**src/rtl/hist_readout_pkg.sv**
```systemverilog
// hist_pkg: shared types and helpers for the histogram readout block.
//  rd_state_t      readout FSM states
//  BYTES_PER_WORD  bytes per memory word for the default 128/8 configuration
//  cnt_width()     counter width for a count of n items (never below 1 bit)
package hist_pkg;

  typedef enum logic [2:0] {
    IDLE,
    FETCH,
    WAIT,
    SEND,
    FIN
  } rd_state_t;

  localparam int DATA_W_DEFAULT = 128;
  localparam int BYTE_W_DEFAULT = 8;
  localparam int BYTES_PER_WORD = DATA_W_DEFAULT / BYTE_W_DEFAULT;

  // $clog2(1) is 0, which would give a zero-width counter for a
  // one-byte word; clamp to 1 bit.
  function automatic int cnt_width(input int n);
    return (n > 1) ? $clog2(n) : 1;
  endfunction

endpackage

```
**src/rtl/hist_readout_if.sv**
```systemverilog
// hist_readout_if: memory read port plus byte stream of the readout block.
//  mem_addr   read address (master -> memory)
//  mem_rd     read strobe, data returns one cycle later (master -> memory)
//  mem_rdata  read data (memory -> master)
//  out_data   stream byte (master -> sink)
//  out_valid  stream byte valid (master -> sink)
//  out_ready  sink accepts byte (sink -> master)
// master modport: the readout block; slave modport: memory + stream sink.
interface hist_readout_if
  import hist_pkg::*;
#(
  parameter int DATA_W = 128,
  parameter int ADDR_W = 8,
  parameter int BYTE_W = 8
);

  logic [ADDR_W-1:0] mem_addr;
  logic              mem_rd;
  logic [DATA_W-1:0] mem_rdata;
  logic [BYTE_W-1:0] out_data;
  logic              out_valid;
  logic              out_ready;

  modport master (
    output mem_addr,
    output mem_rd,
    input  mem_rdata,
    output out_data,
    output out_valid,
    input  out_ready
  );

  modport slave (
    input  mem_addr,
    input  mem_rd,
    output mem_rdata,
    input  out_data,
    input  out_valid,
    output out_ready
  );

endinterface

```
**src/rtl/hist_readout_word_serializer.sv**
```systemverilog
// word_serializer: parallel-load shift register that presents one memory
// word as a sequence of bytes, least significant byte first.
//  clk, reset  clock and synchronous active-high reset
//  load        capture load_data (takes priority over shift)
//  load_data   full memory word
//  shift       drop the current byte (stream handshake)
//  byte_idx    index of the byte currently presented (owned by the FSM)
//  data        current byte
//  last_byte   current byte is the final byte of the word
module word_serializer
  import hist_pkg::*;
#(
  parameter int DATA_W = 128,
  parameter int BYTE_W = 8,
  parameter int CNT_W  = 4
) (
  input  logic              clk,
  input  logic              reset,
  input  logic              load,
  input  logic [DATA_W-1:0] load_data,
  input  logic              shift,
  input  logic [CNT_W-1:0]  byte_idx,
  output logic [BYTE_W-1:0] data,
  output logic              last_byte
);

  localparam int BYTES = DATA_W / BYTE_W;

  logic [DATA_W-1:0] shreg_reg;

  always_ff @(posedge clk) begin
    if (reset) begin
      shreg_reg <= '0;
    end else if (load) begin
      shreg_reg <= load_data;
    end else if (shift) begin
      shreg_reg <= shreg_reg >> BYTE_W;
    end
  end

  assign data      = shreg_reg[BYTE_W-1:0];
  assign last_byte = (byte_idx == CNT_W'(BYTES - 1));

endmodule

```
**src/rtl/hist_readout.sv**
```systemverilog
// hist_readout: drains NUM_WORDS words of the histogram memory in address
// order and streams them out as bytes (LS byte of each word first).
//  clk     single clock, rising edge
//  reset   synchronous, active-high
//  start   one-cycle pulse that begins a drain run (ignored unless idle)
//  bus     hist_readout_if.master: memory read port + valid/ready byte stream
//  busy    high from the cycle after start until done
//  done    one-cycle pulse after the last byte has been accepted
// All outputs are registered; out_valid never looks at out_ready
// combinationally.
module hist_readout
  import hist_pkg::*;
#(
  parameter int DATA_W    = 128,
  parameter int ADDR_W    = 8,
  parameter int NUM_WORDS = 16,
  parameter int BYTE_W    = 8
) (
  input  logic             clk,
  input  logic             reset,
  input  logic             start,
  hist_readout_if.master   bus,
  output logic             busy,
  output logic             done
);

  localparam int BYTES = DATA_W / BYTE_W;
  localparam int CNT_W = cnt_width(BYTES);

  rd_state_t         state_reg;
  logic [ADDR_W-1:0] word_cnt_reg;
  logic [CNT_W-1:0]  byte_cnt_reg;
  logic [ADDR_W-1:0] mem_addr_reg;
  logic              mem_rd_reg;
  logic              out_valid_reg;
  logic              busy_reg;
  logic              done_reg;

  logic              handshake;
  logic              last_byte;
  logic              last_word;
  logic              load;
  logic [BYTE_W-1:0] ser_data;

  assign handshake = (state_reg == SEND) && out_valid_reg && bus.out_ready;
  assign last_word = (word_cnt_reg == ADDR_W'(NUM_WORDS - 1));
  // Read data arrives during WAIT, one cycle after the FETCH strobe.
  assign load      = (state_reg == WAIT);

  word_serializer #(
    .DATA_W (DATA_W),
    .BYTE_W (BYTE_W),
    .CNT_W  (CNT_W)
  ) u_ser (
    .clk       (clk),
    .reset     (reset),
    .load      (load),
    .load_data (bus.mem_rdata),
    .shift     (handshake),
    .byte_idx  (byte_cnt_reg),
    .data      (ser_data),
    .last_byte (last_byte)
  );

  always_ff @(posedge clk) begin
    if (reset) begin
      state_reg     <= IDLE;
      word_cnt_reg  <= '0;
      byte_cnt_reg  <= '0;
      mem_addr_reg  <= '0;
      mem_rd_reg    <= 1'b0;
      out_valid_reg <= 1'b0;
      busy_reg      <= 1'b0;
      done_reg      <= 1'b0;
    end else begin
      // Strobe-type outputs are one cycle wide unless re-asserted below.
      mem_rd_reg <= 1'b0;
      done_reg   <= 1'b0;
      case (state_reg)
        IDLE: begin
          if (start) begin
            state_reg    <= FETCH;
            word_cnt_reg <= '0;
            busy_reg     <= 1'b1;
            // Strobe is registered so it is high during the FETCH cycle.
            mem_rd_reg   <= 1'b1;
            mem_addr_reg <= '0;
          end
        end
        FETCH: begin
          state_reg <= WAIT;
        end
        WAIT: begin
          byte_cnt_reg  <= '0;
          out_valid_reg <= 1'b1;
          state_reg     <= SEND;
        end
        SEND: begin
          if (handshake) begin
            if (last_byte) begin
              out_valid_reg <= 1'b0;
              if (last_word) begin
                state_reg <= FIN;
                done_reg  <= 1'b1;
                busy_reg  <= 1'b0;
              end else begin
                word_cnt_reg <= word_cnt_reg + ADDR_W'(1);
                mem_addr_reg <= word_cnt_reg + ADDR_W'(1);
                mem_rd_reg   <= 1'b1;
                state_reg    <= FETCH;
              end
            end else begin
              byte_cnt_reg <= byte_cnt_reg + CNT_W'(1);
            end
          end
        end
        FIN: begin
          // A start arriving here is deliberately dropped.
          state_reg <= IDLE;
        end
        default: begin
          state_reg <= IDLE;
        end
      endcase
    end
  end

  assign bus.mem_addr  = mem_addr_reg;
  assign bus.mem_rd    = mem_rd_reg;
  assign bus.out_data  = ser_data;
  assign bus.out_valid = out_valid_reg;
  assign busy          = busy_reg;
  assign done          = done_reg;

endmodule

```
**src/flat_wrapper.sv**
```systemverilog
// flat-port wrapper written by rule: the top's interface ports become plain ports
module hist_readout_flat import hist_pkg::*;
#(
  parameter int DATA_W    = 128,
  parameter int ADDR_W    = 8,
  parameter int NUM_WORDS = 16,
  parameter int BYTE_W    = 8
)
  (clk, reset, start, busy, done, bus_mem_addr, bus_mem_rd, bus_mem_rdata, bus_out_data, bus_out_valid, bus_out_ready);
  hist_readout_if #(.DATA_W(DATA_W), .ADDR_W(ADDR_W), .BYTE_W(BYTE_W)) bus_i ();
  input  logic clk;
  input  logic reset;
  input  logic start;
  output logic busy;
  output logic done;
  output wire logic [$bits(bus_i.mem_addr)-1:0] bus_mem_addr;
  output wire logic [$bits(bus_i.mem_rd)-1:0] bus_mem_rd;
  input wire logic [$bits(bus_i.mem_rdata)-1:0] bus_mem_rdata;
  output wire logic [$bits(bus_i.out_data)-1:0] bus_out_data;
  output wire logic [$bits(bus_i.out_valid)-1:0] bus_out_valid;
  input wire logic [$bits(bus_i.out_ready)-1:0] bus_out_ready;
  assign bus_mem_addr = bus_i.mem_addr;
  assign bus_mem_rd = bus_i.mem_rd;
  assign bus_i.mem_rdata = bus_mem_rdata;
  assign bus_out_data = bus_i.out_data;
  assign bus_out_valid = bus_i.out_valid;
  assign bus_i.out_ready = bus_out_ready;
  hist_readout #(.DATA_W(DATA_W), .ADDR_W(ADDR_W), .NUM_WORDS(NUM_WORDS), .BYTE_W(BYTE_W)) u_core (.clk(clk), .reset(reset), .start(start), .bus(bus_i), .busy(busy), .done(done));
endmodule
```
**config.mk**
```make
export PLATFORM = ihp-sg13g2
export DESIGN_NAME = hist_readout_flat
export DESIGN_NICKNAME = d
export VERILOG_FILES = /design/src/rtl/hist_readout_pkg.sv /design/src/rtl/hist_readout_if.sv /design/src/rtl/hist_readout_word_serializer.sv /design/src/rtl/hist_readout.sv /design/src/flat_wrapper.sv
export SDC_FILE = /design/constraint.sdc
export NUM_CORES = 1
export LEC_CHECK = 0
export BUFFER_PORTS_ARGS = -buffer_cell sg13g2_buf_4
export CORE_MARGIN = 20
export CORE_UTILIZATION = 47
export CTS_BUF_LIST = sg13g2_buf_16
export CTS_CLUSTER_SIZE = 7
export DETAILED_ROUTE_END_ITERATION = 6
export PLACE_DENSITY = 0.75
export REMOVE_ABC_BUFFERS = 1
export SLEW_MARGIN = 20
export SYNTH_ARGS = -nofsm -noshare
export SYNTH_HDL_FRONTEND = slang
export SYNTH_SLANG_ARGS = --single-unit
export TNS_END_PERCENT = 5
```
**constraint.sdc**
```tcl
create_clock -name clk -period 2.95 [get_ports clk]
set_input_delay 0.1475 -clock clk [delete_from_list [all_inputs] [get_ports clk]]
set_output_delay 0.1475 -clock clk [all_outputs]
set_load 0.02 [all_outputs]
```
======== Word-level counts from Yosys, hierarchy flattened ========
Cells that the tools add are included.
storage, ports and cells
  register bits after elaboration ......... 147
  bits in latches ......................... 0
  RAM bits ................................ 0
  bits in read-only memories .............. 0
  input port bits ......................... 132
  logic and storage cells ................. 65
  memories ................................ 0
cells by class
  add/sub/neg operators ................... 2
  $mul .................................... 0
  divide/modulo/power cells ............... 0
  order comparisons ....................... 0
  equal/unequal tests ..................... 11
  shifts and indexed selects .............. 0
  multiplexer cells ....................... 29
  bitwise operators ....................... 3
  reduce and logical (&&, ||, !) cells .... 12
operators with widths
  kind                   count
  $mux W128              2
  $mux W8                4
  $pmux W8 S2            1
  $mux W3                4
  $pmux W3 S4            1
  $mux W1                11
  $reduce_and A5 Y1      2
  $reduce_and A3 Y1      3
  $add A8 B1 Y8 const B  1
  $eq A8 B4 Y1 const B   1
  $mux W4                2
  $pmux W4 S2            1
  $eq A3 B2 Y1 const B   2
  $ne A2 B1 Y1 const B   3
  $ne A2 B2 Y1 const B   3
  $pmux W1 S2            3
  $reduce_bool A2 Y1     3
  $add A4 B1 Y4 const B  1
  $eq A4 B4 Y1 const B   1
  $reduce_or A4 Y1       1
  $eq A3 B1 Y1 const B   1
  $logic_not A3 Y1       1
  $not A1 Y1             3
  $logic_and A1 B1 Y1    2

======== Longest topological paths before layout ========
Gate-level depths: netlist of run 1.
  depth in word-level cells ............... 5
  depth in mapped cells ................... 9
  mapped depth without buffers ............ 4

======== Cells and area by module ========
Synthesis of run 1 repeated with hierarchy kept, for this count alone.
second synthesis, totals
  cell total of the unflattened synthesis .. 806
  area total of the unflattened synthesis .. 14,534.8 um^2
modules (own cells, without submodules)
  module           times used  cells each  area each (um^2)
  word_serializer  1           700         12,749.5
  hist_readout     1           106         1,785.3

======== Worst setup path after synthesis of run 1 ========
Ideal clock, no wire load.
  path type ............................... flip-flop to flip-flop
  start point ............................. reg u_core.word_cnt_reg[1]
  end point ............................... reg u_core.word_cnt_reg[7]
  library setup time ...................... 0.119 ns
  arrival time ............................ 0.963 ns
  required time ........................... 2.831 ns
  setup slack ............................. 1.868 ns
  cell stages (with the launch flop) ...... 7
  path buffers ............................ 2
  clock period less this slack ............ 1.082 ns
  cells stage by stage .................... dfrbpq_1 buf_4 and4_1 buf_2 nand4_1 mux2_1 a21o_1
between the ends
  cells in the longest elaborated chain, start to end .. 5
RTL lines
  what                    RTL line             text
  from (decl)             hist_readout.sv:31   logic [ADDR_W-1:0] word_cnt_reg;
  from (signal assigned)  hist_readout.sv:107  word_cnt_reg <= word_cnt_reg + ADDR_W'(1);
  $add A8 B1 Y8           hist_readout.sv:107
  $mux W8                 hist_readout.sv:102  if (last_word) begin
  $mux W8                 hist_readout.sv:100  if (last_byte) begin
  $mux W8                 hist_readout.sv:99   if (handshake) begin
  $pmux W8 S2             hist_readout.sv:79   case (state_reg)
Parallel ways exist; a longest one is shown, timed or not. The select of a mux whose other input is x is not followed.
A chain may end at the register's enable or synchronous reset.

======== Worst setup path in the final report of run 1 ========
  start point ............................. reg u_core.state_reg[0]
  end point ............................... reg u_core.u_ser.shreg_reg[2]
between the ends
  cells in the longest elaborated chain, start to end .. 4
RTL lines
  what                              RTL line                            text
  from (decl)                       hist_readout.sv:30                  rd_state_t state_reg;
  from (signal assigned)            hist_readout.sv:67                  state_reg <= IDLE;
  from (signal assigned)            hist_readout.sv:82                  state_reg <= FETCH;
  from (signal assigned)            hist_readout.sv:91                  state_reg <= WAIT;
  $eq A3 B2 Y1                      hist_readout.sv:45                  assign handshake = (state_reg == SEND) && out_valid_reg && bus.out_ready;
  $logic_and A1 B1 Y1 (2 in a row)  hist_readout.sv:45
  $reduce_bool A2 Y1 (no line)      --
  to (signal assigned)              hist_readout_word_serializer.sv:35  shreg_reg <= load_data;
  to (signal assigned)              hist_readout_word_serializer.sv:37  shreg_reg <= shreg_reg >> BYTE_W;
  to (decl)                         hist_readout_word_serializer.sv:29  logic [DATA_W-1:0] shreg_reg;
Parallel ways exist; a longest one is shown, timed or not.

==> insert_results.sql, run 1 <==
INSERT INTO impl_metrics (metric_group, metric, value, unit) VALUES
('timing', 'worstMarginPinSlew', '0.2647', 'ns'),
('grt', 'antenna_found_initial', '0', ''),
('logic_synthesis', 'post_synthesis_average_cell_area', '15.77', 'µm²'),
('clocking', 'insertion_delay', '0.28', 'ns'),
('drt', 'antenna_violating_nets_post_route', '0', ''),
('placed_design', 'placedCellCount', '1320', ''),
('clocking', 'cts.clk_slew.worst_paths', '0.02', 'ns'),
('timing', 'final.setup_skew', '0.003184', 'ns'),
('critical_path', 'crit_required', '3.12', 'ns'),
('critical_path', 'cp_max_fo', '8', ''),
('timing', 'final_hold_viol_count', '0', ''),
('timing', 'max-slew-margin-rel', '89.44', '%'),
('logic_synthesis', 'synthesis.area', '15700', 'µm²'),
('timing', 'clock.fmax', '584.7', 'MHz'),
('critical_path', 'critPathArrivalTime', '1.88', 'ns'),
('clocking', 'clkSinkCount', '147', ''),
('finish', 'nets', '1504', ''),
('die', 'die_y', '222.8', 'µm'),
('finish', 'num-fill-cells', '1650', ''),
('finish', 'antennaDiodeCount', '0', ''),
('critical_path', 'timing.critical_path.to_type', 'register', ''),
('placed_design', 'port_buffers', '151', ''),
('critical_path', 'crit_path_top_delay_cell', 'dfrbpq_1', ''),
('die', 'core_area', '32410', 'µm²'),
('placed_design', 'hpwl', '25.60', 'mm'),
('run', 'max_cap_viol_count', '0', ''),
('clocking', 'postCtsSetupBuffers', '0', ''),
('die', 'row_count', '47', ''),
('clocking', 'cts_inserted_buffers', '49', ''),
('grt', 'gr-total-overflow', '0', ''),
('die', 'start_util', '48.46', '%'),
('drt', 'detailedRoute.firstPassIterationCount', '5', ''),
('drt', 'wirelength_metal2', '17.24', 'mm'),
('critical_path', 'critPathLaunchType', 'register', ''),
('drt', 'drt-wirelength-per-cell', '23.97', 'µm'),
('timing', 'setup_viol', '0', ''),
('timing', 'post-route-min-period', '1.710', 'ns'),
('timing', 'holdWs', '0.04657', 'ns'),
('die', 'top_level_pins', '152', ''),
('power', 'fin_total_pwr', '6978', 'µW'),
('power', 'cellPowerDensity', '333.2', 'nW/µm²'),
('die', 'tapcell.inserted', '0', ''),
('finish', 'drive_gt1_share', '15.11', '%'),
('power', 'irDropWorstVdd', '10960', 'µV'),
('timing', 'unrepaired_setup_endpoints_after_global_routing', 'no', ''),
('critical_path', 'worst-setup-path-type', 'register to register', ''),
('finish', 'sequential_cell_area', '7201', 'µm²'),
('grt', 'maximum_number_of_pins_on_one_net_before_global_route_repair', '17', ''),
('finish', 'fin_cells', '1383', ''),
('grt', 'grt_first_pass_wirelength', '51.55', 'mm'),
('grt', 'grt.total_usage', '8.806', '%'),
('logic_synthesis', 'yosysWarningCount', '1', ''),
('status', 'violations', 'fanout limit', ''),
('timing', 'fanout_violations', '1', ''),
('finish', 'area_delta_synth_final', '33.36', '%'),
('critical_path', 'worst_path_largest_cell_delay', '0.23', 'ns'),
('timing', 'timing.final.max_slew_violations', '0', ''),
('drt', 'detailroute.via_count', '7838', ''),
('die', 'dieWidth', '222.8', 'µm'),
('logic_synthesis', 'synth-seq-area-share', '45.86', '%'),
('logic_synthesis', 'synth_cell_types', '35', ''),
('finish', 'largest_register_ff_count', '128', ''),
('clocking', 'clockRootBuffer', 'buf_16', ''),
('grt', 'grt_pass1_vias', '8131', ''),
('clocking', 'maximum_level_of_the_cts_h_tree', '5', ''),
('drt', 'routed_wl', '33.16', 'mm'),
('die', 'die-area', '49640', 'µm²'),
('critical_path', 'worstPathCellList', 'buf_1, a21o_1, buf_1, buf_1, buf_1, buf_1, nand2b_1, and3_1', ''),
('clocking', 'cts_tree', 'done', ''),
('power', 'static-leakage-power', '0.8705', 'µW'),
('drt', 'detail_route.drc_violations', '0', ''),
('critical_path', 'path_common_cell', 'buf_1', ''),
('logic_synthesis', 'synth-main-ff-cell', 'dfrbpq_1', ''),
('timing', 'final_worst_path_period_share', '57.98', '%'),
('status', 'outcome', 'finished, violations left', ''),
('clocking', 'ctsLongestPathBuffers', '3', ''),
('logic_synthesis', 'synthCells', '996', ''),
('drt', 'drt-vias-per-instance', '5.667', ''),
('placed_design', 'gpl.final_weighted_congestion', '0.5427', ''),
('drt', 'metal4WireLength', '692', 'µm'),
('drt', 'total_metal3_wirelength_after_detailed_routing', '15.22', 'mm'),
('drt', 'drt_first_iter_violations', '388', ''),
('worst_hold_path', 'timing.hold.worst.class', 'input pin to register', ''),
('finish', 'multi_input_comb_area', '7067', 'µm²'),
('logic_synthesis', 'synth.ff_latch_count', '147', '');
metal layers:
metal | share of wire (%) | track usage [%] | vias up
Metal4 | 2.1 | 0.04471 | 0
Metal1 | - | - | 4252
Metal2 | 52 | 21.08 | 3443
Metal3 | 46 | 14.75 | 143
Metal5 | 0 | 0 | -
layout by cell type (no fill, tap or decap), types with 16 or more instances in the layout:
master,instances
nand3_1,249
buf_4,151
dfrbpq_1,147
tiehi,147
buf_1,145
o21ai_1,131
and3_1,121
nand2b_1,114
buf_16,49
a21oi_1,20
inv_1,18
nor3_1,16
kinds of logic (layout without fill, tap and decap cells):
| logic type | after synthesis | after routing | synth area share (%) |
|---|---|---|---|
| compound gates | 158 | 158 | 9.277 |
| mux | 2 | 2 | 0.2311 |
| other cells | 1 | 147 | 0.04622 |
| flops | 147 | 147 | 45.86 |
| buf+inv | 126 | 367 | 9.093 |
| simple gates | 562 | 562 | 35.49 |
critical path: cells and delay by family (launching register included):
| family | cells | cell delay, ns |
|---|---|---|
| buffers and inverters | 5 | 0.96 |
| flip-flops | 1 | 0.23 |
| AO/OA/AOI/OAI | 1 | 0.22 |
| AND/OR/NAND/NOR | 2 | 0.18 |
through the flow:
stage | TNS (ns) | cell area (µm²) | utilization [%] | setup slack [ns]
detailed placement | 0 | 18630 | 57.50 | 1.235
finish | 0 | 20940 | 64.62 | 1.240
global route | 0 | 20940 | 64.62 | 1.089
CTS | 0 | 20940 | 64.62 | 1.227
floorplan | -62.08 | 15370 | - | -0.5964
global placement | 0 | 18630 | 57.50 | 1.327
Yosys cell counts, types with 2 or more instances:
master	n	area share (%)
nand3_1	249	14
dfrbpq_1	147	46
o21ai_1	131	7.6
and3_1	121	9.8
nand2b_1	114	6.6
buf_1	45	2.1
buf_2	39	2.3
buf_8	21	3.2
a21oi_1	20	1.2
nor3_1	16	0.92
buf_4	15	1.4
nand2_1	14	0.65
nor2_1	14	0.65
nand4_1	6	0.42
inv_1	5	0.17
nor2b_1	4	0.23
nor4_1	4	0.28
a22oi_1	3	0.21
and2_1	3	0.17
and4_1	3	0.28
nand3b_1	3	0.24
or2_1	3	0.17
a21o_1	2	0.16
mux2_1	2	0.23
or3_1	2	0.16
final cells by class:
| class | instances | share of cell area [%] |
|---|---|---|
| inverter | 6 | 0.1646 |
| clock buffer | 49 | 10.61 |
| sequential | 147 | 34.39 |
| clock inverter | 13 | 0.3379 |
| multi-input combinational | 722 | 33.75 |
| tie | 147 | 5.094 |
| timing repair buffer | 299 | 15.66 |
final timing paths:
kind / depth (start not counted) / startpoint / slack, ns / end
setup / recovery: 8 / u_core.state_reg[0] / 1.24 / u_core.u_ser.shreg_reg[2]
hold / removal: 3 / bus_mem_rdata[123] / 0.05 / u_core.u_ser.shreg_reg[123]
setup reg to reg: 8 / u_core.state_reg[0] / 1.24 / u_core.u_ser.shreg_reg[2]
hold reg to reg: 2 / u_core.u_ser.shreg_reg[121] / 0.29 / u_core.u_ser.shreg_reg[121]
repair_timing:
item,4_1_cts,5_1_grt
endpoints found under the hold margin,2,0
resized for setup,0,0
hold buffers,1,0
report_power, final:
group / switching [µW] / internal, µW / total, µW
logic: 400 / 331 / 731
registers: 56.6 / 2930 / 2980
clock network: 849 / 2420 / 3270
Power figures use the tool's default switching activity.
==> run 2: changes to the inputs <==
==> constraint.sdc (replaced) <==
create_clock -name clk -period 1.7 [get_ports clk]
set_input_delay 0.085 -clock clk [delete_from_list [all_inputs] [get_ports clk]]
set_output_delay 0.085 -clock clk [all_outputs]
set_load 0.02 [all_outputs]
==> run 2 against run 1 <==
The flow still finishes with violations (fanout limit). Die area did not move. Count of clock-buffer cells in the layout is the same. Clock power rose by 73%. Fmax grew 12%. Non-clock buffer count grew 27. First-iteration DRC count rose by 6.7%. Sequential share of layout area fell by 0.53 points. Global-route usage increased by 0.25 points. Sequential power up 73%. Critical path depth fell by 1. Worst hold slack worse by 0.027 ns.
==> insert_results.sql, run 2 (synthesis results as in run 1) <==
INSERT INTO impl_metrics (metric_group, metric, value, unit) VALUES
('grt', 'maximum_number_of_pins_on_one_net_before_global_route_repair', '17', ''),
('worst_hold_path', 'min_delay_path_depth', '3', ''),
('die', 'core_area', '32410', 'µm²'),
('grt', 'grtUsagemetal4', '0.03577', '%'),
('drt', 'detail_route.drc_violations', '0', ''),
('power', 'irDropWorstVdd', '7504', 'µV'),
('finish', 'nets', '1531', ''),
('timing', 'holdWs', '0.01999', 'ns'),
('grt', 'grt_first_pass_wirelength', '52.70', 'mm'),
('grt', 'globalRoutemetal3Util', '15.00', '%'),
('timing', 'fanout_violations', '1', ''),
('finish', 'largest_register_ff_count', '128', ''),
('critical_path', 'rrSetupSlack', '0.18', 'ns'),
('critical_path', 'crit_required', '1.87', 'ns'),
('clocking', 'cts_tree', 'done', ''),
('placed_design', 'port_buffers', '151', ''),
('placed_design', 'gpl.final_weighted_congestion', '0.5434', ''),
('critical_path', 'critPathLaunchType', 'register', ''),
('power', 'static-leakage-power', '0.8511', 'µW'),
('grt', 'antenna_found_initial', '0', ''),
('drt', 'antenna_violating_nets_post_route', '0', ''),
('status', 'violations', 'fanout limit', ''),
('clocking', 'clkSinkCount', '147', ''),
('clocking', 'cts.clk_slew.worst_paths', '0.02', 'ns'),
('timing', 'post-route-min-period', '1.525', 'ns'),
('clocking', 'maximum_level_of_the_cts_h_tree', '5', ''),
('worst_hold_path', 'hold_path.startpoint', 'bus_mem_rdata[125]', ''),
('critical_path', 'timing.critical_path.to_type', 'register', ''),
('finish', 'num-fill-cells', '1632', ''),
('critical_path', 'worst-setup-path-type', 'register to register', ''),
('drt', 'drt-vias-per-instance', '5.677', ''),
('critical_path', 'critPathArrivalTime', '1.69', 'ns'),
('drt', 'routed_wl', '34.28', 'mm'),
('placed_design', 'hpwl', '26.34', 'mm'),
('clocking', 'cts_inserted_buffers', '49', ''),
('worst_hold_path', 'hold-path-endpoint', 'u_core.u_ser.shreg_reg[125]', ''),
('finish', 'drive_gt1_share', '16.03', '%'),
('timing', 'timing.final.max_slew_violations', '0', ''),
('die', 'top_level_pins', '152', ''),
('die', 'dieWidth', '222.8', 'µm'),
('die', 'start_util', '48.46', '%'),
('die', 'die_y', '222.8', 'µm'),
('drt', 'detailedRoute.firstPassIterationCount', '5', ''),
('critical_path', 'timing.rr.end', 'u_core.u_ser.shreg_reg[10]', ''),
('worst_hold_path', 'timing.hold.worst.class', 'input pin to register', ''),
('finish', 'antennaDiodeCount', '0', ''),
('timing', 'setup_viol', '0', ''),
('status', 'outcome', 'finished, violations left', ''),
('die', 'die-area', '49640', 'µm²'),
('die', 'row_count', '47', ''),
('timing', 'worstMarginPinSlew', '0.2555', 'ns'),
('finish', 'most_common_cell_after_layout_fill_and_taps_aside', 'nand3_1', ''),
('timing', 'final_worst_path_period_share', '89.68', '%'),
('clocking', 'cts_resized', '0', ''),
('timing', 'final_hold_viol_count', '0', ''),
('finish', 'mostFrequentLayoutCells', 'nand3_1, buf_4, buf_1, dfrbpq_1, tiehi', ''),
('finish', 'area_delta_synth_final', '35.42', '%'),
('drt', 'detailroute.via_count', '8005', ''),
('timing', 'final.setup_skew', '0.003771', 'ns'),
('timing', 'max-slew-margin-rel', '89.81', '%'),
('grt', 'gr-total-overflow', '0', ''),
('grt', 'globalRoute.busiestLayer', 'Metal2', ''),
('critical_path', 'cp_max_fo', '8', ''),
('grt', 'grt.total_usage', '9.059', '%'),
('clocking', 'insertion_delay', '0.28', 'ns'),
('drt', 'drt-wirelength-per-cell', '24.31', 'µm'),
('timing', 'unrepaired_setup_endpoints_after_global_routing', 'no', ''),
('finish', 'fin_util', '65.63', '%'),
('grt', 'grt_pass1_vias', '8303', ''),
('finish', 'multi_input_comb_area', '7067', 'µm²'),
('timing', 'clock.fmax', '655.9', 'MHz'),
('run', 'max_cap_viol_count', '0', ''),
('power', 'cellPowerDensity', '571.5', 'nW/µm²'),
('critical_path', 'r2r_cells', '7', ''),
('critical_path', 'rr_startpoint', 'u_core.state_reg[1]', ''),
('clocking', 'clockRootBuffer', 'buf_16', ''),
('grt', 'grt_util_metal2', '21.91', '%'),
('clocking', 'ctsLongestPathBuffers', '3', ''),
('drt', 'drt_first_iter_violations', '414', ''),
('die', 'tapcell.inserted', '0', ''),
('finish', 'sequential_cell_area', '7201', 'µm²');
[run 2: critical path: stages (launching register included)]
cell and delay [ns]:
dfrbpq_1 0.26, nor2b_1 0.29, buf_2 0.19, buf_2 0.13
buf_1 0.18, nand3_1 0.16, nand3_1 0.08, and3_1 0.12
[run 2: worst max-delay path by stage]
stage | from | to | slack, ns | cells after the start
3_5_place_dp | u_core.state_reg[1] | u_core.u_ser.shreg_reg[11] | 0.23 | 7
5_1_grt | u_core.state_reg[1] | u_core.u_ser.shreg_reg[10] | 0.06 | 7
3_3_place_gp | u_core.state_reg[1] | u_core.u_ser.shreg_reg[19] | 0.32 | 7
2_1_floorplan | u_core.state_reg[0] | u_core.byte_cnt_reg[2] | -1.85 | 3
4_1_cts | u_core.state_reg[1] | u_core.u_ser.shreg_reg[10] | 0.18 | 7
6_report | u_core.state_reg[1] | u_core.u_ser.shreg_reg[10] | 0.18 | 7
[run 2: metal layers]
metal   routed length, µm  part of all wire (%)
Metal5                 14                 0.041
Metal4                707                   2.1
Metal3              15790                    46
Metal2              17770                    52
[run 2: where the power goes]
part | internal [µW] | switching [µW]
combinational | 610 | 718
clock | 4190 | 1460
sequential | 5080 | 97.2
total | 9880 | 2270
[run 2: cell type report]
| type | count | area share (%) |
|---|---|---|
| Sequential cell | 147 | 33.86 |
| Multi-Input combinational cell | 722 | 33.23 |
| Timing Repair Buffer | 326 | 16.94 |
| Clock buffer | 49 | 10.45 |
| Tie cell | 147 | 5.017 |
| Clock inverter | 13 | 0.3327 |
| Inverter | 6 | 0.1621 |
[run 2: repair_timing]
action / 4_1_cts / 5_1_grt
hold endpoints to repair: 7 / 0
hold buffers: 8 / 0
setup buffers: 0 / 0
[run 2: per-stage QoR]
stage / setup TNS [ns] / cell area [µm²] / cells / setup WS, ns / total power, µW
6_report: 0 / 21270 / 1410 / 0.1754 / 12150
3_3_place_gp: 0 / 18840 / 1339 / 0.3228 / 6463
5_1_grt: 0 / 21270 / 1410 / 0.06124 / 12510
2_1_floorplan: -242.28 / 15370 / 1022 / -1.846 / 6007
3_5_place_dp: 0 / 18840 / 1340 / 0.2302 / 6496
4_1_cts: 0 / 21270 / 1410 / 0.1771 / 12180
==> run 3: changes to the inputs <==
--- a/config.mk
+++ b/config.mk
@@ -5,7 +5,7 @@
 export SDC_FILE = /design/constraint.sdc
 export NUM_CORES = 1
 export LEC_CHECK = 0
-export BUFFER_PORTS_ARGS = -buffer_cell sg13g2_buf_4
+export BUFFER_PORTS_ARGS = -buffer_cell sg13g2_buf_2
 export CORE_MARGIN = 20
 export CORE_UTILIZATION = 47
 export CTS_BUF_LIST = sg13g2_buf_16
@@ -13,7 +13,8 @@
 export DETAILED_ROUTE_END_ITERATION = 6
 export PLACE_DENSITY = 0.75
 export REMOVE_ABC_BUFFERS = 1
-export SLEW_MARGIN = 20
+export SETUP_SLACK_MARGIN = 0.05
+export SLEW_MARGIN = 15
 export SYNTH_ARGS = -nofsm -noshare
 export SYNTH_HDL_FRONTEND = slang
 export SYNTH_SLANG_ARGS = --single-unit
==> run 3 against run 2 <==
The run still ends with fanout limit unresolved. Global-route usage is 0.15 points higher. First-iteration DRC count is 13% lower. Wire length is 0.56% higher. Sequential cell count stayed put. Power is 0.19% lower. Final area is 3.6% lower. Count of clock-buffer cells in the layout stayed put. Critical endpoint is now u_core.u_ser.shreg_reg[35].
==> insert_results.sql, run 3 (synthesis results as in run 1) <==
INSERT INTO impl_metrics (metric_group, metric, value, unit) VALUES
('finish', 'largest_register_ff_count', '128', ''),
('drt', 'antenna_violating_nets_post_route', '0', ''),
('timing', 'final_hold_viol_count', '0', ''),
('timing', 'clock.fmax', '688.9', 'MHz'),
('critical_path', 'cp_max_fo', '8', ''),
('die', 'top_level_pins', '152', ''),
('die', 'dieWidth', '222.8', 'µm'),
('timing', 'fanout_violations', '1', ''),
('critical_path', 'worst-setup-path-type', 'register to register', ''),
('drt', 'detail_route.drc_violations', '0', ''),
('run', 'max_cap_viol_count', '0', ''),
('die', 'tapcell.inserted', '0', ''),
('drt', 'drt-vias-per-instance', '5.727', ''),
('clocking', 'postCtsSetupBuffers', '0', ''),
('placed_design', 'placedCellCount', '1345', ''),
('power', 'cellPowerDensity', '592.0', 'nW/µm²'),
('finish', 'num-fill-cells', '1667', ''),
('finish', 'antennaDiodeCount', '0', ''),
('finish', 'multi_input_comb_area', '7067', 'µm²'),
('drt', 'drt_first_iter_violations', '362', ''),
('worst_hold_path', 'timing.hold.worst.class', 'input pin to register', ''),
('clocking', 'cts.clk_slew.worst_paths', '0.02', 'ns'),
('timing', 'worstMarginPinSlew', '0.2375', 'ns'),
('critical_path', 'critPathLaunchType', 'register', ''),
('timing', 'timing.final.max_slew_violations', '0', ''),
('die', 'row_count', '47', ''),
('grt', 'grt_pass1_vias', '8334', ''),
('finish', 'most_common_cell_after_layout_fill_and_taps_aside', 'nand3_1', ''),
('timing', 'final_worst_path_period_share', '85.39', '%'),
('drt', 'routed_wl', '34.48', 'mm'),
('timing', 'unrepaired_setup_endpoints_after_global_routing', 'no', ''),
('finish', 'mostFrequentLayoutCells', 'nand3_1, buf_2, buf_1, dfrbpq_1, tiehi', ''),
('die', 'die-area', '49640', 'µm²'),
('clocking', 'clockRootBuffer', 'buf_16', ''),
('finish', 'fin_util', '63.24', '%'),
('grt', 'maximum_number_of_pins_on_one_net_before_global_route_repair', '17', ''),
('finish', 'fin_cells', '1414', ''),
('finish', 'sequential_cell_area', '7201', 'µm²'),
('critical_path', 'timing.critical_path.to_type', 'register', ''),
('grt', 'gr-total-overflow', '0', ''),
('critical_path', 'rr_startpoint', 'u_core.state_reg[1]', ''),
('clocking', 'cts_inserted_buffers', '49', ''),
('status', 'outcome', 'finished, violations left', ''),
('drt', 'drt-wirelength-per-cell', '24.38', 'µm'),
('grt', 'grt_first_pass_wirelength', '53.52', 'mm'),
('critical_path', 'critPathArrivalTime', '1.62', 'ns'),
('clocking', 'clkSinkCount', '147', ''),
('placed_design', 'port_buffers', '151', ''),
('die', 'start_util', '48.46', '%'),
('clocking', 'cts_tree', 'done', ''),
('die', 'core_area', '32410', 'µm²'),
('drt', 'detailroute.via_count', '8098', ''),
('status', 'violations', 'fanout limit', ''),
('timing', 'max-slew-margin-rel', '90.53', '%'),
('critical_path', 'crit_path_start', 'u_core.state_reg[1]', ''),
('power', 'fin_total_pwr', '12130', 'µW'),
('placed_design', 'hpwl', '26.08', 'mm'),
('finish', 'drive_gt1_share', '15.70', '%'),
('finish', 'area_delta_synth_final', '30.49', '%'),
('finish', 'nets', '1535', ''),
('worst_hold_path', 'hold_path.startpoint', 'bus_mem_rdata[123]', ''),
('timing', 'final.setup_skew', '0.005504', 'ns'),
('power', 'irDropWorstVdd', '16990', 'µV'),
('placed_design', 'gpl.final_weighted_congestion', '0.5454', ''),
('critical_path', 'crit_required', '1.87', 'ns'),
('clocking', 'ctsLongestPathBuffers', '3', ''),
('power', 'static-leakage-power', '0.8848', 'µW'),
('timing', 'post-route-min-period', '1.452', 'ns'),
('die', 'die_y', '222.8', 'µm'),
('timing', 'setup_viol', '0', ''),
('clocking', 'maximum_level_of_the_cts_h_tree', '5', ''),
('clocking', 'insertion_delay', '0.29', 'ns'),
('grt', 'grt.total_usage', '9.211', '%'),
('grt', 'antenna_found_initial', '0', ''),
('drt', 'detailedRoute.firstPassIterationCount', '5', '');
==> run 3: cell count changes in the layout (fill, tap and decap cells not counted) <==
| cell | delta |
|---|---|
| buf_4 | -150 |
| buf_2 | +144 |
| buf_1 | +9 |
| buf_8 | +2 |
| dlygate4sd3_1 | -1 |
==> run 3: layout make-up <==
cell class / count / share of cell area [%]
sequential: 147 / 35.14
multi-input combinational: 722 / 34.49
timing repair buffer: 330 / 13.80
clock buffer: 49 / 10.85
tie: 147 / 5.206
clock inverter: 13 / 0.3453
inverter: 6 / 0.1682
==> run 3: path summary, 6_finish.rpt <==
path	cells past startpoint	slack, ns	end
max	7	0.25	u_core.u_ser.shreg_reg[35]
min	3	0.02	u_core.u_ser.shreg_reg[123]
min reg2reg	2	0.29	u_core.u_ser.shreg_reg[121]
max reg2reg	7	0.25	u_core.u_ser.shreg_reg[35]
==> run 3: layer usage <==
layer	vias up	part of all wire, %	wire length [µm]	global-route usage [%]
Metal3	152	47	16070	15.12
Metal4	0	2.0	684	0
Metal2	3637	51	17720	22.48
Metal1	4309	-	-	-
Metal5	-	0	0	0
==> run 3: critical path, cell delays in order, from the launching register on <==
cell	delay [ns]
dfrbpq_1	0.26
nor2b_1	0.22
buf_8	0.13
buf_1	0.18
buf_1	0.20
nand3_1	0.15
nand3_1	0.08
and3_1	0.12
==> run 3: repair_timing <==
item / CTS / global route
hold buffers: 7 / 0
endpoints found under the setup margin: 0 / 1
gates resized for setup: 0 / 1
endpoints found under the hold margin: 7 / 0
==> run 3: report_power, final <==
| group | total (µW) | internal, µW | switching, µW |
|---|---|---|---|
| Sequential | 5170 | 5080 | 96.2 |
| Combinational | 1260 | 541 | 715 |
| Clock | 5700 | 4190 | 1510 |
| Total | 12100 | 9810 | 2320 |
==> run 3: through the flow <==
| stage | worst slack, ns | hold WS, ns | setup TNS, ns | cell area (µm²) |
|---|---|---|---|---|
| floorplan | -1.846 | 0.1377 | -242.28 | 15370 |
| global placement | 0.2897 | 0.2704 | 0 | 18080 |
| detailed placement | 0.2298 | 0.2737 | 0 | 18080 |
| CTS | 0.1767 | 0.004131 | 0 | 20490 |
| global route | 0.1321 | 0.01619 | 0 | 20490 |
| finish | 0.2484 | 0.01684 | 0 | 20490 |
